Note: the PDK is modified. The flow below ran on ASAP7 with modified .lib files, in which the cells' delays, pin capacitances and power were randomly rescaled. The results are therefore not those of the original ASAP7. The other PDK files (.lef, .gds, wire RC) are unchanged.

==> config.mk <==
export PLATFORM = asap7
export DESIGN_NAME = axi4lite_master_bresp_rx_flat
export DESIGN_NICKNAME = d
export VERILOG_FILES = /design/src/rtl/axi4lite_master_bresp_rx_if.sv /design/src/rtl/axi4lite_master_bresp_rx.sv /design/src/flat_wrapper.sv
export SDC_FILE = /design/constraint.sdc
export NUM_CORES = 1
export LEC_CHECK = 0
export ABC_AREA = 0
export BUFFER_PORTS_ARGS = -buffer_cell BUFx2_ASAP7_75t_R
export CAP_MARGIN = 40
export CORE_ASPECT_RATIO = 0.8
export CORE_MARGIN = 2
export CORE_UTILIZATION = 30
export CORNER = TC
export CTS_CLUSTER_SIZE = 24
export DETAILED_ROUTE_END_ITERATION = 12
export HOLD_SLACK_MARGIN = 6.0
export SYNTH_ARGS = -nofsm -noshare
export SYNTH_HDL_FRONTEND = slang
export SYNTH_SLANG_ARGS = --single-unit
export TC_NLDM_LIB_FILES = /design/modified/asap7sc7p5t_AO_RVT_TT_nldm_211120.lib /design/modified/asap7sc7p5t_INVBUF_RVT_TT_nldm_220122.lib /design/modified/asap7sc7p5t_OA_RVT_TT_nldm_211120.lib /design/modified/asap7sc7p5t_SIMPLE_RVT_TT_nldm_211120.lib /design/modified/asap7sc7p5t_SEQ_RVT_TT_nldm_220123.lib
export TNS_END_PERCENT = 100
==> constraint.sdc <==
# times in ps, capacitances in fF
create_clock -name clk -period 640 [get_ports clk]
set_clock_uncertainty 15 [all_clocks]
set_input_delay 64 -clock clk [delete_from_list [all_inputs] [get_ports clk]]
set_output_delay 64 -clock clk [all_outputs]
set_load 1 [all_outputs]
==> src/rtl/axi4lite_master_bresp_rx_if.sv <==
// rtl/axi4lite_master_bresp_rx_if.sv - AXI4-Lite write-response (B) channel signal bundle
interface axi4lite_master_bresp_rx_if;
    logic       BVALID;
    logic [1:0] BRESP;
    logic       BREADY;

    // Master receives the response and drives the ready
    modport master (
        input  BVALID,
        input  BRESP,
        output BREADY
    );

    // Slave drives the response and observes the ready
    modport slave (
        output BVALID,
        output BRESP,
        input  BREADY
    );
endinterface

==> src/rtl/axi4lite_master_bresp_rx.sv <==
// rtl/axi4lite_master_bresp_rx.sv - master-side AXI4-Lite B-channel receiver with response FIFO and watchdog
module axi4lite_master_bresp_rx #(
    parameter int MAX_OUTSTANDING = 4,
    parameter int FIFO_DEPTH      = 4,
    parameter int TIMEOUT_CYCLES  = 256,
    parameter int CNT_W           = 8,
    localparam int OUT_W          = $clog2(MAX_OUTSTANDING + 1)
) (
    input  logic                     clk,
    input  logic                     resetn,
    input  logic                     wr_issued,
    output logic                     issue_ready,
    axi4lite_master_bresp_rx_if.master b_if,
    output logic                     rsp_valid,
    output logic [1:0]               rsp_resp,
    input  logic                     rsp_ready,
    output logic [OUT_W-1:0]         outstanding,
    output logic                     timeout,
    output logic                     unexpected,
    output logic                     proto_err,
    output logic [CNT_W-1:0]         slverr_cnt,
    output logic [CNT_W-1:0]         decerr_cnt,
    input  logic                     err_clr
);

    localparam int PTR_W  = (FIFO_DEPTH > 1) ? $clog2(FIFO_DEPTH) : 1;
    localparam int FCNT_W = $clog2(FIFO_DEPTH + 1);
    localparam int TCNT_W = (TIMEOUT_CYCLES > 1) ? $clog2(TIMEOUT_CYCLES) : 1;
    localparam logic [TCNT_W-1:0] TCNT_LAST = TCNT_W'(TIMEOUT_CYCLES - 1);

    typedef enum logic [1:0] {
        ST_IDLE = 2'd0,
        ST_WAIT = 2'd1,
        ST_TOUT = 2'd2
    } state_t;

    state_t              state_q, state_d;
    logic [TCNT_W-1:0]   tcnt_q, tcnt_d;

    logic                rdy_q, rdy_d;
    logic [1:0]          mem_q [FIFO_DEPTH];
    logic [1:0]          mem_d [FIFO_DEPTH];
    logic [PTR_W-1:0]    wr_ptr_q, wr_ptr_d;
    logic [PTR_W-1:0]    rd_ptr_q, rd_ptr_d;
    logic [FCNT_W-1:0]   fcnt_q, fcnt_d;
    logic [OUT_W-1:0]    out_q, out_d;
    logic                timeout_q, timeout_d;
    logic                unexpected_q, unexpected_d;
    logic                proto_err_q, proto_err_d;
    logic [CNT_W-1:0]    slverr_q, slverr_d;
    logic [CNT_W-1:0]    decerr_q, decerr_d;

    logic fifo_full;
    logic fifo_empty;
    logic bready;
    logic hs;
    logic have_out;
    logic push;
    logic stray;
    logic issue_ok;
    logic issue_bad;
    logic pop;
    logic slv_ev;
    logic dec_ev;
    logic fire;

    // Handshake qualification; BREADY depends only on registered state, never on BVALID
    always_comb begin
        fifo_full   = (fcnt_q == FCNT_W'(FIFO_DEPTH));
        fifo_empty  = (fcnt_q == '0);
        bready      = rdy_q & ~fifo_full;
        hs          = b_if.BVALID & bready;
        have_out    = (out_q != '0);
        push        = hs & have_out;
        stray       = hs & ~have_out;
        issue_ready = (out_q < OUT_W'(MAX_OUTSTANDING));
        issue_ok    = wr_issued & issue_ready;
        issue_bad   = wr_issued & ~issue_ready;
        pop         = ~fifo_empty & rsp_ready;
        slv_ev      = push & (b_if.BRESP == 2'b10);
        dec_ev      = push & (b_if.BRESP == 2'b11);
    end

    assign b_if.BREADY = bready;
    assign rsp_valid   = ~fifo_empty;
    assign rsp_resp    = fifo_empty ? 2'b00 : mem_q[rd_ptr_q];
    assign outstanding = out_q;
    assign timeout     = timeout_q;
    assign unexpected  = unexpected_q;
    assign proto_err   = proto_err_q;
    assign slverr_cnt  = slverr_q;
    assign decerr_cnt  = decerr_q;

    // Response FIFO next state: write at tail on push, advance head on pop, occupancy tracks both
    always_comb begin
        mem_d    = mem_q;
        wr_ptr_d = wr_ptr_q;
        rd_ptr_d = rd_ptr_q;
        fcnt_d   = fcnt_q;
        if (push) begin
            mem_d[wr_ptr_q] = b_if.BRESP;
            wr_ptr_d        = wr_ptr_q + PTR_W'(1);
        end
        if (pop) begin
            rd_ptr_d = rd_ptr_q + PTR_W'(1);
        end
        case ({push, pop})
            2'b10:   fcnt_d = fcnt_q + FCNT_W'(1);
            2'b01:   fcnt_d = fcnt_q - FCNT_W'(1);
            default: fcnt_d = fcnt_q;
        endcase
    end

    // In-flight count: accepted issue adds one, counted response removes one
    always_comb begin
        out_d = out_q;
        case ({issue_ok, push})
            2'b10:   out_d = out_q + OUT_W'(1);
            2'b01:   out_d = out_q - OUT_W'(1);
            default: out_d = out_q;
        endcase
    end

    // Watchdog FSM next state: counts quiet cycles while writes are outstanding
    always_comb begin
        state_d = state_q;
        tcnt_d  = tcnt_q;
        fire    = 1'b0;
        case (state_q)
            ST_IDLE: begin
                tcnt_d = '0;
                if (out_d != '0) begin
                    state_d = ST_WAIT;
                end
            end
            ST_WAIT: begin
                if (out_d == '0) begin
                    state_d = ST_IDLE;
                    tcnt_d  = '0;
                end else if (!hs && (tcnt_q == TCNT_LAST)) begin
                    fire    = 1'b1;
                    state_d = ST_TOUT;
                end else if (hs || err_clr) begin
                    tcnt_d = '0;
                end else begin
                    tcnt_d = tcnt_q + TCNT_W'(1);
                end
            end
            ST_TOUT: begin
                if (err_clr) begin
                    tcnt_d  = '0;
                    state_d = (out_d == '0) ? ST_IDLE : ST_WAIT;
                end
            end
            default: begin
                state_d = ST_IDLE;
                tcnt_d  = '0;
            end
        endcase
    end

    // Sticky flags and saturating counters; a new event beats a coincident clear
    always_comb begin
        rdy_d        = 1'b1;
        timeout_d    = fire   | (timeout_q    & ~err_clr);
        unexpected_d = stray  | (unexpected_q & ~err_clr);
        proto_err_d  = issue_bad | (proto_err_q & ~err_clr);
        slverr_d     = slverr_q;
        decerr_d     = decerr_q;
        if (slv_ev) begin
            if (slverr_q != {CNT_W{1'b1}}) begin
                slverr_d = slverr_q + CNT_W'(1);
            end
        end else if (err_clr) begin
            slverr_d = '0;
        end
        if (dec_ev) begin
            if (decerr_q != {CNT_W{1'b1}}) begin
                decerr_d = decerr_q + CNT_W'(1);
            end
        end else if (err_clr) begin
            decerr_d = '0;
        end
    end

    // Watchdog FSM state register
    always_ff @(posedge clk or negedge resetn) begin
        if (!resetn) begin
            state_q <= ST_IDLE;
            tcnt_q  <= '0;
        end else begin
            state_q <= state_d;
            tcnt_q  <= tcnt_d;
        end
    end

    // Datapath registers: FIFO, in-flight count, flags and counters
    always_ff @(posedge clk or negedge resetn) begin
        if (!resetn) begin
            rdy_q        <= 1'b0;
            for (int i = 0; i < FIFO_DEPTH; i++) begin
                mem_q[i] <= 2'b00;
            end
            wr_ptr_q     <= '0;
            rd_ptr_q     <= '0;
            fcnt_q       <= '0;
            out_q        <= '0;
            timeout_q    <= 1'b0;
            unexpected_q <= 1'b0;
            proto_err_q  <= 1'b0;
            slverr_q     <= '0;
            decerr_q     <= '0;
        end else begin
            rdy_q        <= rdy_d;
            mem_q        <= mem_d;
            wr_ptr_q     <= wr_ptr_d;
            rd_ptr_q     <= rd_ptr_d;
            fcnt_q       <= fcnt_d;
            out_q        <= out_d;
            timeout_q    <= timeout_d;
            unexpected_q <= unexpected_d;
            proto_err_q  <= proto_err_d;
            slverr_q     <= slverr_d;
            decerr_q     <= decerr_d;
        end
    end

endmodule

==> src/flat_wrapper.sv <==
// flat-port wrapper written by rule: the top's interface ports become plain ports
module axi4lite_master_bresp_rx_flat 
#(
    parameter int MAX_OUTSTANDING = 4,
    parameter int FIFO_DEPTH      = 4,
    parameter int TIMEOUT_CYCLES  = 256,
    parameter int CNT_W           = 8,
    localparam int OUT_W          = $clog2(MAX_OUTSTANDING + 1)
)
  (clk, resetn, wr_issued, issue_ready, rsp_valid, rsp_resp, rsp_ready, outstanding, timeout, unexpected, proto_err, slverr_cnt, decerr_cnt, err_clr, b_if_BVALID, b_if_BRESP, b_if_BREADY);
  axi4lite_master_bresp_rx_if b_if_i ();
  input  logic clk;
  input  logic resetn;
  input  logic wr_issued;
  output logic issue_ready;
  output logic rsp_valid;
  output logic [1:0] rsp_resp;
  input  logic rsp_ready;
  output logic [OUT_W-1:0] outstanding;
  output logic timeout;
  output logic unexpected;
  output logic proto_err;
  output logic [CNT_W-1:0] slverr_cnt;
  output logic [CNT_W-1:0] decerr_cnt;
  input  logic err_clr;
  input wire logic [$bits(b_if_i.BVALID)-1:0] b_if_BVALID;
  input wire logic [$bits(b_if_i.BRESP)-1:0] b_if_BRESP;
  output wire logic [$bits(b_if_i.BREADY)-1:0] b_if_BREADY;
  assign b_if_i.BVALID = b_if_BVALID;
  assign b_if_i.BRESP = b_if_BRESP;
  assign b_if_BREADY = b_if_i.BREADY;
  axi4lite_master_bresp_rx #(.MAX_OUTSTANDING(MAX_OUTSTANDING), .FIFO_DEPTH(FIFO_DEPTH), .TIMEOUT_CYCLES(TIMEOUT_CYCLES), .CNT_W(CNT_W)) u_core (.clk(clk), .resetn(resetn), .wr_issued(wr_issued), .issue_ready(issue_ready), .b_if(b_if_i), .rsp_valid(rsp_valid), .rsp_resp(rsp_resp), .rsp_ready(rsp_ready), .outstanding(outstanding), .timeout(timeout), .unexpected(unexpected), .proto_err(proto_err), .slverr_cnt(slverr_cnt), .decerr_cnt(decerr_cnt), .err_clr(err_clr));
endmodule
==> asap7_excerpts/config.mk <==
# Some lines of asap7/config.mk
# The design's config.mk overrides what is set with ?=.
export DONT_USE_CELLS          = *x1p*_ASAP7* *xp*_ASAP7*
export DONT_USE_CELLS          += SDF* ICG*
export PLACE_DENSITY ?= 0.60
export MIN_ROUTING_LAYER       ?= M2
export MIN_CLK_ROUTING_LAYER   ?= M4
export MAX_ROUTING_LAYER       ?= M7
==> asap7_excerpts/tech.lef <==
# Some lines of asap7/lef/asap7_tech_1x_201209.lef
LAYER M1
  TYPE ROUTING ;
  DIRECTION VERTICAL ;
  PITCH 0.036 ;
  WIDTH 0.018 ;
END M1
LAYER M2
  TYPE ROUTING ;
  DIRECTION HORIZONTAL ;
  WIDTH 0.018 ;
  PITCH 0.045 0.036 ;
END M2
LAYER M3
  TYPE ROUTING ;
  DIRECTION VERTICAL ;
  PITCH 0.036 ;
  WIDTH 0.018 ;
END M3
LAYER M4
  TYPE ROUTING ;
  DIRECTION HORIZONTAL ;
  PITCH 0.048 ;
  WIDTH 0.024 ;
END M4
LAYER M5
  TYPE ROUTING ;
  DIRECTION VERTICAL ;
  PITCH 0.048 ;
  WIDTH 0.024 ;
END M5
LAYER M6
  TYPE ROUTING ;
  DIRECTION HORIZONTAL ;
  PITCH 0.064 ;
  WIDTH 0.032 ;
END M6
LAYER M7
  TYPE ROUTING ;
  DIRECTION VERTICAL ;
  PITCH 0.064 ;
  WIDTH 0.032 ;
  TYPE ROUTING ;
  DIRECTION VERTICAL ;
END M7
# Some lines of asap7/lef/asap7sc7p5t_28_R_1x_220121a.lef
SITE asap7sc7p5t
  CLASS CORE ;
  SIZE 0.054 BY 0.270 ;
END asap7sc7p5t
==> asap7_excerpts/setRC.tcl <==
# Some lines of asap7/setRC.tcl
# Resistance in kohm and capacitance in fF, per um of wire. Final timing uses extracted values instead.
set_layer_rc -layer M2 -resistance 4.62311E-02 -capacitance 1.84542E-01
set_layer_rc -layer M3 -resistance 3.63251E-02 -capacitance 1.53955E-01
set_layer_rc -layer M4 -resistance 2.03083E-02 -capacitance 1.89434E-01
set_layer_rc -layer M5 -resistance 1.93005E-02 -capacitance 1.71593E-01
set_layer_rc -layer M6 -resistance 1.18619E-02 -capacitance 1.76146E-01
set_layer_rc -layer M7 -resistance 1.25311E-02 -capacitance 1.47030E-01
set_wire_rc -signal -resistance 3.23151E-02 -capacitance 1.73323E-01
set_wire_rc -clock -resistance 5.13971E-02 -capacitance 1.44549E-01
==> asap7_excerpts/modified/cells.lib <==
/* modified .lib: these are not the original PDK's values */
/* An excerpt, not the whole library; the values are the modified ones that the flow read. Cells:
   for some kinds of gate, the type with the most total area after synthesis (run 1). It also covers
   part of the worst setup path after synthesis (run 1). Delay tables are given for some arcs of
   that path, cut to the rows and columns near its slews and loads. Further tables are examples,
   with their first few index points only. All files have the units and conditions of the first.
   Everything else is left out. */
/* /design/modified/asap7sc7p5t_AO_RVT_TT_nldm_211120.lib (modified) */
library (asap7sc7p5t_AO_RVT_TT_nldm_211120) {
  delay_model : table_lookup;
  capacitive_load_unit (1,ff);
  leakage_power_unit : "1pW";
  time_unit : "1ps";
  voltage_unit : "1V";
  nom_voltage : 0.7;
  lu_table_template (delay_template_7x7_x1) {
    variable_1 : input_net_transition;
    variable_2 : total_output_net_capacitance;
  }
  power_lut_template (power_template_7x7_x1) {
    variable_1 : input_transition_time;
    variable_2 : total_output_net_capacitance;
  }
  cell (AO21x1_ASAP7_75t_R) {
    area : 0.08748;
    leakage_power () {
      value : 118.906;
    }
    pin (Y) {
      direction : output;
      function : "(A1 * A2) + (B)";
      timing () {
        related_pin : "A2";
        timing_sense : positive_unate;
        timing_type : combinational;
        cell_fall (delay_template_7x7_x1) {
          index_1 ("10, 20, 40");
          index_2 ("0.72, 1.44");
          values ( \
            "36.3744, 41.7804", \
            "41.7761, 47.1672", \
            "50.6142, 56.2368" \
          );
        }
      }
      internal_power () {
        related_pin : "B";
        when : "(!A1 * !A2)";
        rise_power (power_template_7x7_x1) {
          index_1 ("5, 10, 20");
          index_2 ("0.72, 1.44, 2.88");
          values ( \
            "0.0778254, 0.080947, 0.0835026", \
            "0.0746222, 0.0775675, 0.0802171", \
            "0.0714837, 0.073966, 0.0773095" \
          );
        }
      }
    }
    pin (A1) {
      direction : input;
      capacitance : 0.700592;
      rise_capacitance : 0.700592;
      fall_capacitance : 0.689824;
    }
    pin (A2) {
      direction : input;
      capacitance : 0.718225;
      rise_capacitance : 0.718225;
      fall_capacitance : 0.717709;
    }
    pin (B) {
      direction : input;
      capacitance : 0.719129;
      rise_capacitance : 0.711283;
      fall_capacitance : 0.719129;
    }
  }
}
/* /design/modified/asap7sc7p5t_INVBUF_RVT_TT_nldm_220122.lib (modified) */
library (asap7sc7p5t_INVBUF_RVT_TT_nldm_211120) {
  lu_table_template (delay_template_7x7_x1) {
    variable_1 : input_net_transition;
    variable_2 : total_output_net_capacitance;
  }
  power_lut_template (power_template_7x7_x1) {
    variable_1 : input_transition_time;
    variable_2 : total_output_net_capacitance;
  }
  cell (BUFx2_ASAP7_75t_R) {
    area : 0.0729;
    leakage_power () {
      value : 79.1271;
    }
    pin (Y) {
      direction : output;
      function : "A";
    }
    pin (A) {
      direction : input;
      capacitance : 0.699905;
      rise_capacitance : 0.699905;
      fall_capacitance : 0.699841;
    }
  }
  cell (BUFx3_ASAP7_75t_R) {
    area : 0.08748;
    pin (Y) {
      direction : output;
      function : "A";
      timing () {
        related_pin : "A";
        timing_sense : positive_unate;
        timing_type : combinational;
        cell_rise (delay_template_7x7_x1) {
          index_1 ("20, 40");
          index_2 ("1.44, 2.88, 5.76");
          values ( \
            "25.0911, 28.0078, 33.162", \
            "31.5213, 34.5249, 39.7653" \
          );
        }
      }
    }
    pin (A) {
      direction : input;
      capacitance : 0.824763;
      rise_capacitance : 0.824763;
      fall_capacitance : 0.824731;
    }
  }
  cell (INVx1_ASAP7_75t_R) {
    area : 0.04374;
    leakage_power () {
      value : 41.9502;
    }
    pin (Y) {
      direction : output;
      function : "!A";
      timing () {
        related_pin : "A";
        timing_sense : negative_unate;
        timing_type : combinational;
        cell_rise (delay_template_7x7_x1) {
          index_1 ("5, 10");
          index_2 ("0.72, 1.44");
          values ( \
            "8.21951, 11.7111", \
            "10.3522, 13.8229" \
          );
        }
      }
      internal_power () {
        related_pin : "A";
        rise_power (power_template_7x7_x1) {
          index_1 ("5, 10");
          index_2 ("0.72, 1.44, 2.88");
          values ( \
            "0.116713, 0.119767, 0.12183", \
            "0.111588, 0.114468, 0.115351" \
          );
        }
      }
    }
    pin (A) {
      direction : input;
      capacitance : 0.712917;
      rise_capacitance : 0.712917;
      fall_capacitance : 0.712594;
    }
  }
}
/* /design/modified/asap7sc7p5t_OA_RVT_TT_nldm_211120.lib (modified) */
library (asap7sc7p5t_OA_RVT_TT_nldm_211120) {
  lu_table_template (delay_template_7x7_x1) {
    variable_1 : input_net_transition;
    variable_2 : total_output_net_capacitance;
  }
  cell (OA211x2_ASAP7_75t_R) {
    area : 0.11664;
    pin (Y) {
      direction : output;
      function : "(A1 * B * C) + (A2 * B * C)";
      timing () {
        related_pin : "A2";
        timing_sense : positive_unate;
        timing_type : combinational;
        cell_rise (delay_template_7x7_x1) {
          index_1 ("40, 80, 160");
          index_2 ("1.44, 2.88");
          values ( \
            "58.3974, 65.1428", \
            "71.1324, 78.1001", \
            "88.2504, 95.4565" \
          );
        }
      }
    }
    pin (A1) {
      direction : input;
      capacitance : 0.53202;
      rise_capacitance : 0.526604;
      fall_capacitance : 0.53202;
    }
    pin (A2) {
      direction : input;
      capacitance : 0.56343;
      rise_capacitance : 0.56315;
      fall_capacitance : 0.56343;
    }
    pin (B) {
      direction : input;
      capacitance : 0.429255;
      rise_capacitance : 0.429255;
      fall_capacitance : 0.422428;
    }
    pin (C) {
      direction : input;
      capacitance : 0.440855;
      rise_capacitance : 0.440855;
      fall_capacitance : 0.431483;
    }
  }
  cell (OA21x2_ASAP7_75t_R) {
    area : 0.10206;
    leakage_power () {
      value : 97.8021;
    }
    pin (Y) {
      direction : output;
      function : "(A1 * B) + (A2 * B)";
    }
    pin (A1) {
      direction : input;
      capacitance : 0.604606;
      rise_capacitance : 0.596388;
      fall_capacitance : 0.604606;
    }
    pin (A2) {
      direction : input;
      capacitance : 0.637531;
      rise_capacitance : 0.636477;
      fall_capacitance : 0.637531;
    }
    pin (B) {
      direction : input;
      capacitance : 0.624193;
      rise_capacitance : 0.624193;
      fall_capacitance : 0.615971;
    }
  }
}
/* /design/modified/asap7sc7p5t_SIMPLE_RVT_TT_nldm_211120.lib (modified) */
library (asap7sc7p5t_SIMPLE_RVT_TT_nldm_211120) {
  lu_table_template (delay_template_7x7_x1) {
    variable_1 : input_net_transition;
    variable_2 : total_output_net_capacitance;
  }
  cell (AND3x1_ASAP7_75t_R) {
    area : 0.08748;
    leakage_power () {
      value : 64.4864;
    }
    pin (Y) {
      direction : output;
      function : "(A * B * C)";
    }
    pin (A) {
      direction : input;
      capacitance : 0.542575;
      rise_capacitance : 0.541974;
      fall_capacitance : 0.542575;
    }
    pin (B) {
      direction : input;
      capacitance : 0.508774;
      rise_capacitance : 0.508774;
      fall_capacitance : 0.497813;
    }
    pin (C) {
      direction : input;
      capacitance : 0.508107;
      rise_capacitance : 0.508107;
      fall_capacitance : 0.496135;
    }
  }
  cell (AND5x1_ASAP7_75t_R) {
    area : 0.11664;
    pin (Y) {
      direction : output;
      function : "(A * B * C * D * E)";
      timing () {
        related_pin : "E";
        timing_sense : positive_unate;
        timing_type : combinational;
        cell_fall (delay_template_7x7_x1) {
          index_1 ("40, 80, 160, 320");
          index_2 ("5.76, 11.52");
          values ( \
            "63.0347, 85.9403", \
            "76.6447, 99.567", \
            "95.6113, 118.59", \
            "121.966, 145.014" \
          );
        }
      }
    }
    pin (A) {
      direction : input;
      capacitance : 0.474218;
      rise_capacitance : 0.47246;
      fall_capacitance : 0.474218;
    }
    pin (B) {
      direction : input;
      capacitance : 0.430249;
      rise_capacitance : 0.430249;
      fall_capacitance : 0.420422;
    }
    pin (C) {
      direction : input;
      capacitance : 0.429395;
      rise_capacitance : 0.429395;
      fall_capacitance : 0.418495;
    }
    pin (D) {
      direction : input;
      capacitance : 0.430719;
      rise_capacitance : 0.430719;
      fall_capacitance : 0.418846;
    }
    pin (E) {
      direction : input;
      capacitance : 0.464622;
      rise_capacitance : 0.464622;
      fall_capacitance : 0.451826;
    }
  }
  cell (FAx1_ASAP7_75t_R) {
    area : 0.20412;
    leakage_power () {
      value : 220.677;
    }
    pin (CON) {
      direction : output;
      function : "(!A * !B) + (!A * !CI) + (!B * !CI)";
    }
    pin (SN) {
      direction : output;
      function : "(A * B * !CI) + (A * !B * CI) + (!A * B * CI) + (!A * !B * !CI)";
      timing () {
        related_pin : "CI";
        timing_sense : non_unate;
        timing_type : combinational;
        cell_fall (delay_template_7x7_x1) {
          index_1 ("20, 40");
          index_2 ("1.44, 2.88, 5.76");
          values ( \
            "97.9092, 147.226, 243.512", \
            "109.111, 158.365, 254.327" \
          );
        }
      }
    }
    pin (A) {
      direction : input;
      capacitance : 1.8635;
      rise_capacitance : 1.85976;
      fall_capacitance : 1.8635;
    }
    pin (B) {
      direction : input;
      capacitance : 2.03664;
      rise_capacitance : 2.03578;
      fall_capacitance : 2.03664;
    }
    pin (CI) {
      direction : input;
      capacitance : 1.52435;
      rise_capacitance : 1.52215;
      fall_capacitance : 1.52435;
    }
  }
  cell (NAND2x1_ASAP7_75t_R) {
    area : 0.08748;
    leakage_power () {
      value : 63.8648;
    }
    pin (Y) {
      direction : output;
      function : "(!A) + (!B)";
      timing () {
        related_pin : "A";
        timing_sense : negative_unate;
        timing_type : combinational;
        cell_rise (delay_template_7x7_x1) {
          index_1 ("20, 40, 80");
          index_2 ("1.44, 2.88, 5.76");
          values ( \
            "31.5076, 41.308, 60.5768", \
            "42.5381, 54.0039, 73.4523", \
            "58.5438, 73.8395, 98.0228" \
          );
        }
      }
    }
    pin (A) {
      direction : input;
      capacitance : 1.13871;
      rise_capacitance : 1.13871;
      fall_capacitance : 1.09707;
    }
    pin (B) {
      direction : input;
      capacitance : 1.13888;
      rise_capacitance : 1.13717;
      fall_capacitance : 1.13888;
    }
  }
  cell (NOR2x1_ASAP7_75t_R) {
    area : 0.08748;
    leakage_power () {
      value : 65.6502;
    }
    pin (Y) {
      direction : output;
      function : "(!A * !B)";
      timing () {
        related_pin : "A";
        timing_sense : negative_unate;
        timing_type : combinational;
        cell_rise (delay_template_7x7_x1) {
          index_1 ("5, 10");
          index_2 ("0.72, 1.44");
          values ( \
            "14.2441, 18.55", \
            "16.5517, 20.8917" \
          );
        }
      }
    }
    pin (A) {
      direction : input;
      capacitance : 1.36185;
      rise_capacitance : 1.31069;
      fall_capacitance : 1.36185;
    }
    pin (B) {
      direction : input;
      capacitance : 1.38336;
      rise_capacitance : 1.38336;
      fall_capacitance : 1.38001;
    }
  }
  cell (OR3x1_ASAP7_75t_R) {
    area : 0.08748;
    leakage_power () {
      value : 104.714;
    }
    pin (Y) {
      direction : output;
      function : "(A) + (B) + (C)";
      timing () {
        related_pin : "A";
        timing_sense : positive_unate;
        timing_type : combinational;
        cell_rise (delay_template_7x7_x1) {
          index_1 ("5, 10");
          index_2 ("0.72, 1.44, 2.88");
          values ( \
            "20.4892, 25.2021, 34.1583", \
            "23.0698, 27.7737, 36.7441" \
          );
        }
      }
    }
    pin (A) {
      direction : input;
      capacitance : 0.745301;
      rise_capacitance : 0.745301;
      fall_capacitance : 0.742659;
    }
    pin (B) {
      direction : input;
      capacitance : 0.696858;
      rise_capacitance : 0.682596;
      fall_capacitance : 0.696858;
    }
    pin (C) {
      direction : input;
      capacitance : 0.697218;
      rise_capacitance : 0.681626;
      fall_capacitance : 0.697218;
    }
  }
  cell (TIEHIx1_ASAP7_75t_R) {
    area : 0.04374;
    leakage_power () {
      value : 0.885601;
    }
    pin (H) {
      direction : output;
      function : "1";
    }
  }
  cell (XNOR2x2_ASAP7_75t_R) {
    area : 0.16038;
    leakage_power () {
      value : 146.653;
    }
    pin (Y) {
      direction : output;
      function : "(A * B) + (!A * !B)";
      timing () {
        related_pin : "A";
        timing_sense : positive_unate;
        timing_type : combinational;
        when : "B";
        cell_rise (delay_template_7x7_x1) {
          index_1 ("5, 10, 20");
          index_2 ("1.44, 2.88");
          values ( \
            "34.4099, 40.2171", \
            "36.2242, 42.0306", \
            "39.7568, 45.544" \
          );
        }
      }
    }
    pin (A) {
      direction : input;
      capacitance : 1.08937;
      rise_capacitance : 1.0846;
      fall_capacitance : 1.08937;
    }
    pin (B) {
      direction : input;
      capacitance : 1.05319;
      rise_capacitance : 1.05319;
      fall_capacitance : 0.936062;
    }
  }
}
/* /design/modified/asap7sc7p5t_SEQ_RVT_TT_nldm_220123.lib (modified) */
library (asap7sc7p5t_SEQ_RVT_TT_nldm_220123) {
  lu_table_template (delay_template_7x7) {
    variable_1 : input_net_transition;
    variable_2 : total_output_net_capacitance;
  }
  power_lut_template (passive_power_template_7x1) {
    variable_1 : input_transition_time;
  }
  cell (DFFASRHQNx1_ASAP7_75t_R) {
    area : 0.37908;
    leakage_power () {
      value : 248.157;
    }
    pin (QN) {
      direction : output;
      function : "IQN";
      timing () {
        related_pin : "CLK";
        timing_sense : non_unate;
        timing_type : rising_edge;
        cell_fall (delay_template_7x7) {
          index_1 ("5, 10");
          index_2 ("2.88, 5.76");
          values ( \
            "73.2655, 87.9034", \
            "75.1505, 89.7882" \
          );
        }
      }
    }
    pin (CLK) {
      direction : input;
      capacitance : 0.421238;
      rise_capacitance : 0.421238;
      fall_capacitance : 0.419597;
      internal_power () {
        when : "(!D * !RESETN * !SETN * !QN)";
        rise_power (passive_power_template_7x1) {
          index_1 ("5, 10, 20");
          values ( \
            "0.291045, 0.287878, 0.282559" \
          );
        }
      }
    }
    pin (D) {
      direction : input;
      capacitance : 0.511128;
      rise_capacitance : 0.511128;
      fall_capacitance : 0.508467;
    }
    pin (RESETN) {
      direction : input;
      capacitance : 0.673209;
      rise_capacitance : 0.673209;
      fall_capacitance : 0.670965;
    }
    pin (SETN) {
      direction : input;
      capacitance : 0.9823;
      rise_capacitance : 0.980288;
      fall_capacitance : 0.9823;
    }
    ff (IQN,IQNN) {
      clear : "!SETN";
      clocked_on : "CLK";
      next_state : "!D";
      preset : "!RESETN";
    }
  }
}
The following results are with the modified .lib, not the original.
* Use of the excerpt's cells after synthesis (run 1)
Instances and area:
- DFFASRHQNx1 | number 48, total area 18.196 um^2
- INVx1 | number 54, total area 2.362 um^2
- AO21x1 | number 19, total area 1.662 um^2
- NAND2x1 | number 18, total area 1.575 um^2
- OR3x1 | number 17, total area 1.487 um^2
- XNOR2x2 | number 9, total area 1.443 um^2
- OA21x2 | number 13, total area 1.327 um^2
- NOR2x1 | number 14, total area 1.225 um^2
- AND3x1 | number 13, total area 1.137 um^2
- OA211x2 | number 7, total area 0.816 um^2
- AND5x1 | number 5, total area 0.583 um^2
- BUFx2 | number 4, total area 0.292 um^2
- FAx1 | number 1, total area 0.204 um^2
- BUFx3 | number 2, total area 0.175 um^2
- TIEHIx1 | number 1, total area 0.044 um^2
- other types (16) | number 62, total area 6.940 um^2
- all cells | number 287, total area 39.468 um^2

* Worst setup path after synthesis (run 1), arc by arc
No wires, ideal clock.
Start of the path: path kind reg-to-reg, launch clock arrival 0.0 ps
Arcs:
- DFFASRHQNx1 | pins CLK->QN, transitions rise->fall, slew at the input 0.0 ps, fanout 6, output load 4.62 fF, cell delay 80.2 ps
- NAND2x1 | pins A->Y, transitions fall->rise, slew at the input 53.6 ps, fanout 3, output load 1.88 fF, cell delay 51.9 ps
- OA211x2 | pins A2->Y, transitions rise->rise, slew at the input 55.8 ps, fanout 1, output load 0.82 fF, cell delay 60.5 ps
- BUFx3 | pins A->Y, transitions rise->rise, slew at the input 20.7 ps, fanout 8, output load 4.70 fF, cell delay 31.5 ps
- AND3x1 | pins B->Y, transitions rise->rise, slew at the input 22.3 ps, fanout 1, output load 1.52 fF, cell delay 37.4 ps
- FAx1 | pins CI->SN, transitions rise->fall, slew at the input 24.8 ps, fanout 4, output load 2.42 fF, cell delay 134.2 ps
- AND5x1 | pins E->Y, transitions fall->fall, slew at the input 108.6 ps, fanout 1, output load 0.72 fF, cell delay 63.3 ps
- AO21x1 | pins A2->Y, transitions fall->fall, slew at the input 13.4 ps, fanout 1, output load 1.11 fF, cell delay 41.1 ps
- AOI211x1 | pins B->Y, transitions fall->rise, slew at the input 22.3 ps, fanout 2, output load 1.33 fF, cell delay 37.3 ps
- AO32x1 | pins A1->Y, transitions rise->rise, slew at the input 52.3 ps, fanout 1, output load 0.82 fF, cell delay 61.8 ps
- BUFx3 | pins A->Y, transitions rise->rise, slew at the input 27.7 ps, fanout 9, output load 5.18 fF, cell delay 34.7 ps
- AO221x1 | pins A2->Y, transitions rise->rise, slew at the input 24.2 ps, fanout 1, output load 0.51 fF, cell delay 52.7 ps
End of the path: arrival 686.5 ps, required time 594.3 ps, setup slack -92.2 ps

The following results are with the modified .lib, not the original.
==> results of run 1 <==
## worst paths after layout
kind                       cells past startpoint                   end  slack (ps)                 start
max                                            9      u_core.tcnt_q[3]         -41      u_core.fcnt_q[1]
min                                            2  u_core.slverr_cnt[7]          14               err_clr
max reg2reg                                    9      u_core.tcnt_q[3]         -41      u_core.fcnt_q[1]
min reg2reg                                    1  u_core.slverr_cnt[4]          61  u_core.slverr_cnt[4]
max in group asynchronous                      1      u_core.tcnt_q[4]         543                resetn
min in group asynchronous                      1  u_core.slverr_cnt[4]          20                resetn
## cell usage after synthesis, drive strengths merged, types with 6 or more instances
master,instances
AND4,10
OR4,7
XNOR2,9
OA21,13
OR3,17
AO21,20
AND3,13
NAND2,18
DFFASRHQN,48
AND2,12
OR2,6
INV,54
BUF,6
NOR2,14
AO221,6
OA211,7
## timing repair
action	4_1_cts	5_1_grt
cloned	1	0
hold buffers	0	0
setup endpoints to repair	8	9
pin swaps	12	4
resized for setup	2	1
setup buffers	1	1
hold endpoints to repair	0	0
## per-stage QoR
stage	area, um^2	TNS [ps]
after floorplan	41.6	-706
after global routing	48.4	-423
after global placement	47.1	-302
after CTS	48.3	-272
final	48.4	-261
after detailed placement	47.1	-424
## per-layer routing
metal  wire length (um)  part of all wire
M2                  335              0.40
M3                  381              0.45
M4                  101              0.12
M5                   24             0.028
M6                    0                 0
M7                    0                 0
## worst max-delay path, cell delays in order (launching register included)
cell and delay, ps:
DFFASRHQNx1 75, NAND2x1 47, OA211x2 65, AND3x1 38
FAx1 107, AND5x1 65, AO21x1 40, AOI211x1 40
AO32x2 107, AO32x1 73
## power breakdown
part | internal, W | total, W | switching (W)
sequential | 0.000109 | 0.000132 | 0.0000235
clock | 0.0000171 | 0.0000437 | 0.0000266
combinational | 0.0000665 | 0.000147 | 0.0000810
total | 0.000192 | 0.000324 | 0.000131
## sequential cells by signal, summed over array words and instances (netlist names)
register,flops
u_core.slverr_cnt,8
u_core.state_q,2
u_core.rdy_q,1
u_core.mem_q,8
u_core.tcnt_q,8
u_core.timeout,1
u_core.outstanding,3
u_core.fcnt_q,3
u_core.wr_ptr_q,2
u_core.rd_ptr_q,2
u_core.decerr_cnt,8
u_core.unexpected,1
u_core.proto_err,1
## kinds of logic after synthesis
logic type                 after synthesis
AOI/OAI and AO/OA                       63
DFF                                     48
other                                    1
and+or+nand+nor                        105
adders and majority gates                1
xor gates and xnor gates                 9
buffers and inverters                   60
## area by class of cell
| type | count | area [um^2] |
|---|---|---|
| well taps | 74 | 2.16 |
| fillers | 624 | 78.9 |
| inverters | 54 | 2.36 |
| repair buffers | 52 | 4.05 |
| clock buffers | 7 | 0.744 |
| tie cells | 49 | 2.14 |
| multi-input cells | 179 | 18.8 |
| flip-flops and latches | 48 | 18.2 |
==> out/summary.txt, run 1 <==
RUN STATUS
-------------------------------------------------------------------------------------
Outcome                                                                  finished with violations
Failing checks                                                           setup timing

POWER AND IR DROP
-------------------------------------------------------------------------------------
Cell area power density                                                  6680 mW/mm^2
Final total power                                                          0.000324 W
VDD IR-drop max                                                             0.00144 V
Leak pwr                                                                      25.3 nW

DIE
-------------------------------------------------------------------------------------
FP Rows                                                                            37
Die width                                                                     16.8 um
Total die area                                                               240 um^2
Initial Utilization                                                             0.310
Die height                                                                    14.3 um
Core footprint                                                               127 um^2
I/O pin count                                                                      35

SYNTHESIS
-------------------------------------------------------------------------------------
Dominant combinational cell family by area after synthesis               simple AND/OR/NAND/NOR gates
Adder and majority gate portion of the synthesized area                       0.00517
Post-synth design cell area                                                 39.5 um^2
Dominant cells by area after synthesis                                   DFFASRHQNx1 (46%), INVx1 (6.0%), AO21x1 (4.2%)
Xor/xnor share of the synthesized area                                         0.0366
Cell taking the most area after synthesis                                 DFFASRHQNx1
Post-synthesis cell type count                                                     31
Sequential area share after synthesis                                           0.461
Simple logic cell fraction of the synthesized area                              0.246
Commonest register cell after synthesis                                   DFFASRHQNx1
Synth Area per Inst                                                        0.138 um^2
Post-synthesis cell count                                                         287
Synthesized-area fraction occupied by ao, oa, aoi and oai cells                 0.178
Async set or reset register ratio after synthesis                                1.00
Top-area cell type share of the netlist area                                    0.461
Register bit count reported by yosys                                               48
Number of warnings reported in the yosys synthesis log                              1

DRT
-------------------------------------------------------------------------------------
Initial DRT Pass Iterations                                                         4
Via-to-Cell Ratio                                                                6.45
Wire length reported by the detailed router                                    843 um
Number of antenna-violating nets in the routed design                               0
Residual DRC count                                                                  0
Routed wirelength normalized by instance count                                1.82 um
First DRT Iteration DRCs                                                           87
Via count                                                                       2,986

LAYOUT
-------------------------------------------------------------------------------------
P&R area growth vs syn                                                          22.7%
NumNets Final                                                                     398
# diodes                                                                            0
Final core utilization                                                          0.380
Commonest cells after routing, fill and taps aside                       INVx1 (54), TIEHIx1 (49), DFFASRHQNx1 (48), BUFx2 (34), AO21x1 (19)
Number of non-filler instances in the completed layout                            463
Layout cell share with drive strength beyond 1                                  0.283
Most frequent standard cell in the layout excluding fill and tap cells          INVx1

TIMING
-------------------------------------------------------------------------------------
Min Tclk post-route                                                            681 ps
Slew at the pin with the worst max-slew slack                                  242 ps
Timing-limited maximum frequency                                             1.47 GHz
Setup violation total in the final timing report                                    8
Number of max-slew violations in the final report                                   0
Worst slew margin relative to its limit                                         0.243
Setup repair after global routing missed its margin                              true
Period Utilization, post-route                                                   1.06
Worst hold slack after final layout                                           14.4 ps
Number of hold-slack violations in the final timing report                          0
Worst Slack Setup Final                                                      -40.8 ps

PLACEMENT
-------------------------------------------------------------------------------------
Last weighted congestion value of the routability-driven placer                 0.551
Number of placed instances with taps included                                     453
Final HPWL DP                                                                  636 um
Post-placement setup slack                                                   -59.2 ps
I/O Buffers                                                                        34

GLOBAL ROUTING
-------------------------------------------------------------------------------------
Most used routing layer in global routing                                          M2
Aggregate global-route resource usage                                          0.0425
Via count of the first global-routing pass                                      2,698
M3 Track Usage GR                                                              0.0761
M4 usage in global routing                                                     0.0191
Pin count of the biggest net entering global routing                               49
Wire length of the first global-routing pass                                  1340 um
Remaining global-route overflow                                                     0
M2 Usage GRT                                                                   0.0995

SETUP PATH
-------------------------------------------------------------------------------------
Endpoint kind of the worst setup timing path                                 register
Startpoint type of the worst setup path                                      register
Critical Path AT                                                               733 ps
Worst Path Max Fanout                                                               5
Required time of the critical path                                             693 ps
Critical path start-end classification                                   register to register

CTS
-------------------------------------------------------------------------------------
Clock buffer depth                                                                  2
Cell chosen for the clock root                                                  BUFx4
Number of CTS-inserted buffers                                                      5
Clock Pin Slew Worst Setup and Hold Paths                                       31 ps
CTS Sinks                                                                          48
CTS tree                                                                        built
Clock network latency to the later pin of the worst-skew pair                   74 ps
Maximum level of the CTS H-tree                                                     2

HOLD PATH
-------------------------------------------------------------------------------------
Worst min-delay path class                                               input pin to register

JOB
-------------------------------------------------------------------------------------
Total of max-cap violations                                                         0

Power figures use the tool's default switching activity.
==> inputs of run 2 (changes only) <==
TNS_END_PERCENT = default   (was 100)
clock period = 800 ps   (was 640 ps; I/O delays follow)
The following results are with the modified .lib, not the original.
==> out/summary.txt, run 2 (same netlist as run 1, synthesis figures left out) <==
RUN STATUS
-------------------------------------------------------------------------------------
Outcome                                                                  finished, final reports clean

GLOBAL ROUTING
-------------------------------------------------------------------------------------
Aggregate global-route resource usage                                          0.0418
M2 Usage GRT                                                                    0.102
Via count of the first global-routing pass                                      2,603
Remaining global-route overflow                                                     0
Wire length of the first global-routing pass                                  1310 um
Most used routing layer in global routing                                          M2
M4 usage in global routing                                                     0.0196
M3 Track Usage GR                                                              0.0711
Pin count of the biggest net entering global routing                               49

TIMING
-------------------------------------------------------------------------------------
Setup violation total in the final timing report                                    0
Worst Slack Setup Final                                                       37.4 ps
Setup repair after global routing missed its margin                             false
Slew at the pin with the worst max-slew slack                                  253 ps
Number of max-slew violations in the final report                                   0
Min Tclk post-route                                                            763 ps
Number of hold-slack violations in the final timing report                          0
Timing-limited maximum frequency                                             1.31 GHz
Worst slew margin relative to its limit                                         0.211
Period Utilization, post-route                                                  0.953

DIE
-------------------------------------------------------------------------------------
Die height                                                                    14.3 um
FP Rows                                                                            37
I/O pin count                                                                      35
Total die area                                                               240 um^2
Die width                                                                     16.8 um
Core footprint                                                               127 um^2
Initial Utilization                                                             0.310

DRT
-------------------------------------------------------------------------------------
Initial DRT Pass Iterations                                                         3
Total M4 wirelength after detailed routing                                      91 um
Via count                                                                       2,921
Number of antenna-violating nets in the routed design                               0
Wire length reported by the detailed router                                    819 um
Residual DRC count                                                                  0
Routed wirelength normalized by instance count                                1.82 um
M3 WL post-DR                                                                  357 um
First DRT Iteration DRCs                                                           96
Via-to-Cell Ratio                                                                6.51
M2 layer wirelength in the final routing                                       348 um

PLACEMENT
-------------------------------------------------------------------------------------
Post-placement setup slack                                                   -4.26 ps
I/O Buffers                                                                        34
Last weighted congestion value of the routability-driven placer                 0.539
Final HPWL DP                                                                  624 um

CTS
-------------------------------------------------------------------------------------
Clock buffer depth                                                                  2
Maximum level of the CTS H-tree                                                     2
CTS Sinks                                                                          48
Number of buffers inserted by hold repair at cts                                    0
Number of CTS-inserted buffers                                                      5
Cell chosen for the clock root                                                  BUFx4
CTS tree                                                                        built
Clock Pin Slew Worst Setup and Hold Paths                                       31 ps
Clock network latency to the later pin of the worst-skew pair                   74 ps

LAYOUT
-------------------------------------------------------------------------------------
P&R area growth vs syn                                                          18.8%
NumNets Final                                                                     384
# diodes                                                                            0
Commonest cells after routing, fill and taps aside                       INVx1 (54), TIEHIx1 (49), DFFASRHQNx1 (48), BUFx2 (35), AO21x1 (19)
Layout cell share with drive strength beyond 1                                  0.256
Most frequent standard cell in the layout excluding fill and tap cells          INVx1
Final core utilization                                                          0.368

SETUP PATH
-------------------------------------------------------------------------------------
Worst Path Max Fanout                                                               9
Endpoint kind of the worst setup timing path                                 register
Slowest cell on crit path                                                      AO32x2
Critical path cell sequence                                              NAND2x1 -> OA211x2 -> AND3x1 -> FAx1 -> BUFx3 -> AND5x1 -> AO21x1 -> AOI211x1 -> AO32x2 -> AO32x1
Critical path start-end classification                                   register to register
Required time of the critical path                                             853 ps
Startpoint type of the worst setup path                                      register
Critical Path AT                                                               816 ps
Slowest Stage Delay on Critical Path                                           114 ps

POWER AND IR DROP
-------------------------------------------------------------------------------------
Cell area power density                                                  5240 mW/mm^2
Leak pwr                                                                      24.1 nW
VDD IR-drop max                                                             0.00127 V

HOLD PATH
-------------------------------------------------------------------------------------
Worst min-delay path class                                               input pin to register

JOB
-------------------------------------------------------------------------------------
Total of max-cap violations                                                         0

-- run 2: cell types whose count changed in the layout (fill, tap and decap cells not counted), sizes merged --
cell / before / now
AO32: 6 / 5
BUF: 59 / 46
-- run 2: path summary, 6_finish.rpt --
kind,cells past startpoint,slack [ps],start,to
worst min register to register,1,61,u_core.slverr_cnt[4],u_core.slverr_cnt[4]
worst min-delay path,2,30,err_clr,u_core.slverr_cnt[7]
worst max-delay path,10,37,u_core.fcnt_q[1],u_core.tcnt_q[3]
max in group asynchronous,1,685,resetn,u_core.outstanding[2]
worst max register to register,10,37,u_core.fcnt_q[1],u_core.tcnt_q[3]
min in group asynchronous,1,31,resetn,u_core.slverr_cnt[4]
-- run 2: worst max-delay path, delay by kind of cell, from the launching register on --
kind / cells / cell delay [ps]
fa+ha+maj: 1 / 113
simple gates: 3 / 143
compound gates: 5 / 355
buf+inv: 1 / 41
flops: 1 / 86
-- run 2: metrics by stage --
step           instances  TNS (ps)  total power [W]  hold WS, ps  cell area (um^2)
2_1_floorplan        335         0         0.000185         41.9              41.6
3_3_place_gp         440         0         0.000208         60.5              46.0
3_5_place_dp         440     -25.9         0.000209         61.5              46.0
4_1_cts              449         0         0.000247         26.0              46.9
5_1_grt              449         0         0.000257         26.9              46.9
6_report             449         0         0.000246         29.5              46.9
-- run 2: final cells by class --
type | count | area (um^2)
clock buffer | 7 | 0.700
fill | 639 | 80.4
inverter | 54 | 2.36
multi-input combinational | 178 | 18.4
sequential | 48 | 18.2
tap | 74 | 2.16
tie | 49 | 2.14
timing repair buffer | 39 | 2.92
-- run 2: timing repair --
item | in CTS | in global routing
endpoints found under the setup margin | 7 | 2
pin swaps | 0 | 0
resized for setup | 0 | 1
setup buffers | 2 | 0
-- run 2: report_power, final --
part	total [W]	internal [W]	leakage, nW	switching (W)
logic	0.000105	0.0000457	17.0	0.0000590
clock network	0.0000337	0.0000120	0.465	0.0000217
registers	0.000107	0.0000871	6.60	0.0000200
total	0.000246	0.000145	24.1	0.000101
-- run 2: per-layer routing --
metal,up-vias,part of all wire
M7,-,0
M6,0,0
M5,0,0.026
M4,23,0.11
M3,163,0.44
M2,1627,0.42
M1,1108,-
==> inputs of run 3 (changes only) <==
==> constraint.sdc (replaced) <==
# times in ps, capacitances in fF
create_clock -name clk -period 800 [get_ports clk]
set_clock_uncertainty 15 [all_clocks]
set_input_delay 0 -clock clk [delete_from_list [all_inputs] [get_ports clk]]
set_output_delay 0 -clock clk [all_outputs]
set_load 1 [all_outputs]
The following results are with the modified .lib, not the original.
==> out/summary.txt, run 3 (same netlist as run 1, synthesis figures left out) <==
RUN STATUS
-------------------------------------------------------------------------------------
Outcome                                                                  finished, final reports clean

TIMING
-------------------------------------------------------------------------------------
Worst slew margin relative to its limit                                         0.202
Timing-limited maximum frequency                                             1.30 GHz
Min Tclk post-route                                                            767 ps
Number of max-slew violations in the final report                                   0
Slew at the pin with the worst max-slew slack                                  255 ps
Period Utilization, post-route                                                  0.959
Setup repair after global routing missed its margin                             false
Setup violation total in the final timing report                                    0
Number of hold-slack violations in the final timing report                          0
Worst hold slack after final layout                                           9.32 ps

CTS
-------------------------------------------------------------------------------------
Clock buffer depth                                                                  2
Maximum level of the CTS H-tree                                                     2
CTS tree                                                                        built
Clock Pin Slew Worst Setup and Hold Paths                                       31 ps
CTS Sinks                                                                          48
Number of CTS-inserted buffers                                                      5
Cell chosen for the clock root                                                  BUFx4
Clock network latency to the later pin of the worst-skew pair                   75 ps

DIE
-------------------------------------------------------------------------------------
Total die area                                                               240 um^2
Initial Utilization                                                             0.310
I/O pin count                                                                      35
Die width                                                                     16.8 um
FP Rows                                                                            37
Core footprint                                                               127 um^2
Die height                                                                    14.3 um

LAYOUT
-------------------------------------------------------------------------------------
NumNets Final                                                                     404
Post-route design area                                                      48.4 um^2
P&R area growth vs syn                                                          22.6%
Most frequent standard cell in the layout excluding fill and tap cells          BUFx2
Number of fill cells in the layout                                                631
Commonest cells after routing, fill and taps aside                       BUFx2 (59), INVx1 (54), TIEHIx1 (49), DFFASRHQNx1 (48), AO21x1 (19)
# diodes                                                                            0
Number of non-filler instances in the completed layout                            470
Layout cell share with drive strength beyond 1                                  0.295

SETUP PATH
-------------------------------------------------------------------------------------
Critical path cell sequence                                              NAND2x1 -> OA211x2 -> AND3x1 -> FAx1 -> BUFx3 -> AND5x1 -> AOI211x1 -> AO32x2 -> AO32x1
Critical path start-end classification                                   register to register
Critical Path AT                                                               821 ps
Startpoint type of the worst setup path                                      register
Required time of the critical path                                             854 ps
Worst Path Max Fanout                                                               9
Buf/Inv on CP                                                                       1
Endpoint kind of the worst setup timing path                                 register
Slowest cell on crit path                                                        FAx1
Family of cells with the greatest summed delay on the critical path      compound AO/OA/AOI/OAI gates
Slowest Stage Delay on Critical Path                                           128 ps

DRT
-------------------------------------------------------------------------------------
Number of antenna-violating nets in the routed design                               0
Wire length reported by the detailed router                                    831 um
Via count                                                                       2,981
First DRT Iteration DRCs                                                           94
Routed wirelength normalized by instance count                                1.77 um
Residual DRC count                                                                  0
M3 WL post-DR                                                                  366 um
Initial DRT Pass Iterations                                                         2
Via-to-Cell Ratio                                                                6.34
M2 layer wirelength in the final routing                                       359 um
Total M4 wirelength after detailed routing                                      84 um

PLACEMENT
-------------------------------------------------------------------------------------
I/O Buffers                                                                        34
Last weighted congestion value of the routability-driven placer                 0.551
Instance area at placement                                                  45.8 um^2
Number of placed instances with taps included                                     438
Final HPWL DP                                                                  610 um

GLOBAL ROUTING
-------------------------------------------------------------------------------------
Aggregate global-route resource usage                                          0.0416
Remaining global-route overflow                                                     0
Pin count of the biggest net entering global routing                               49
Via count of the first global-routing pass                                      2,597
Wire length of the first global-routing pass                                  1310 um

JOB
-------------------------------------------------------------------------------------
Total of max-cap violations                                                         0

POWER AND IR DROP
-------------------------------------------------------------------------------------
Cell area power density                                                  5080 mW/mm^2
VDD IR-drop max                                                             0.00114 V
Leak pwr                                                                      25.0 nW

HOLD PATH
-------------------------------------------------------------------------------------
Worst min-delay path class                                               input pin to register

## run 3: where the power goes
part / total [W] / leakage [nW] / internal, W / switching, W
combinational: 0.000101 / 17.8 / 0.0000449 / 0.0000560
sequential: 0.000109 / 6.60 / 0.0000871 / 0.0000221
clock: 0.0000355 / 0.514 / 0.0000134 / 0.0000222
## run 3: per-stage QoR
stage           util  power [W]  TNS (ps)  setup WS (ps)
2_1_floorplan      -   0.000185         0           67.8
3_3_place_gp   0.360   0.000206         0           7.88
3_5_place_dp   0.360   0.000206     -32.0          -5.29
4_1_cts        0.380   0.000247         0           21.8
5_1_grt        0.380   0.000256         0           7.44
6_report       0.380   0.000246         0           33.1
## run 3: routing by layer
layer,track usage,part of all wire,vias up
M7,0,0,-
M6,0,0,0
M5,0.0140,0.024,0
M4,0.0184,0.10,22
M3,0.0707,0.44,165
M2,0.102,0.43,1646
M1,-,-,1148
## run 3: path summary, 6_finish.rpt
| kind | endpoint | cells after the start | start | slack (ps) |
|---|---|---|---|---|
| setup / recovery | u_core.tcnt_q[3] | 9 | u_core.fcnt_q[0] | 33 |
| hold / removal | u_core.rd_ptr_q[0] | 4 | rsp_ready | 9 |
| setup reg to reg | u_core.tcnt_q[3] | 9 | u_core.fcnt_q[0] | 33 |
| hold reg to reg | u_core.slverr_cnt[4] | 1 | u_core.slverr_cnt[4] | 59 |
| max in group asynchronous | u_core.outstanding[1] | 4 | resetn | 701 |
| min in group asynchronous | u_core.slverr_cnt[4] | 4 | resetn | 11 |
## run 3: layout make-up
cell class | count | area, um^2 | share of cell area
flip-flops and latches | 48 | 18.2 | 0.376
inverters | 54 | 2.36 | 0.0488
well taps | 74 | 2.16 | 0.0446
clock buffers | 8 | 0.773 | 0.0160
repair buffers | 59 | 4.33 | 0.0895
multi-input cells | 178 | 18.4 | 0.381
tie cells | 49 | 2.14 | 0.0443
## run 3: worst min-delay path: cells and delay by family
| kind | cells | cell delay, ps |
|---|---|---|
| and+or+nand+nor | 1 | 31 |
| xor gates and xnor gates | 1 | 41 |
| buffers and inverters | 2 | 46 |
## run 3: what timing repair did
item | 4_1_cts | 5_1_grt
pin swaps | 1 | 0
hold buffers | 23 | 0
resized for setup | 0 | 1
endpoints found under the setup margin | 7 | 1
hold endpoints to repair | 64 | 0
setup buffers | 1 | 0
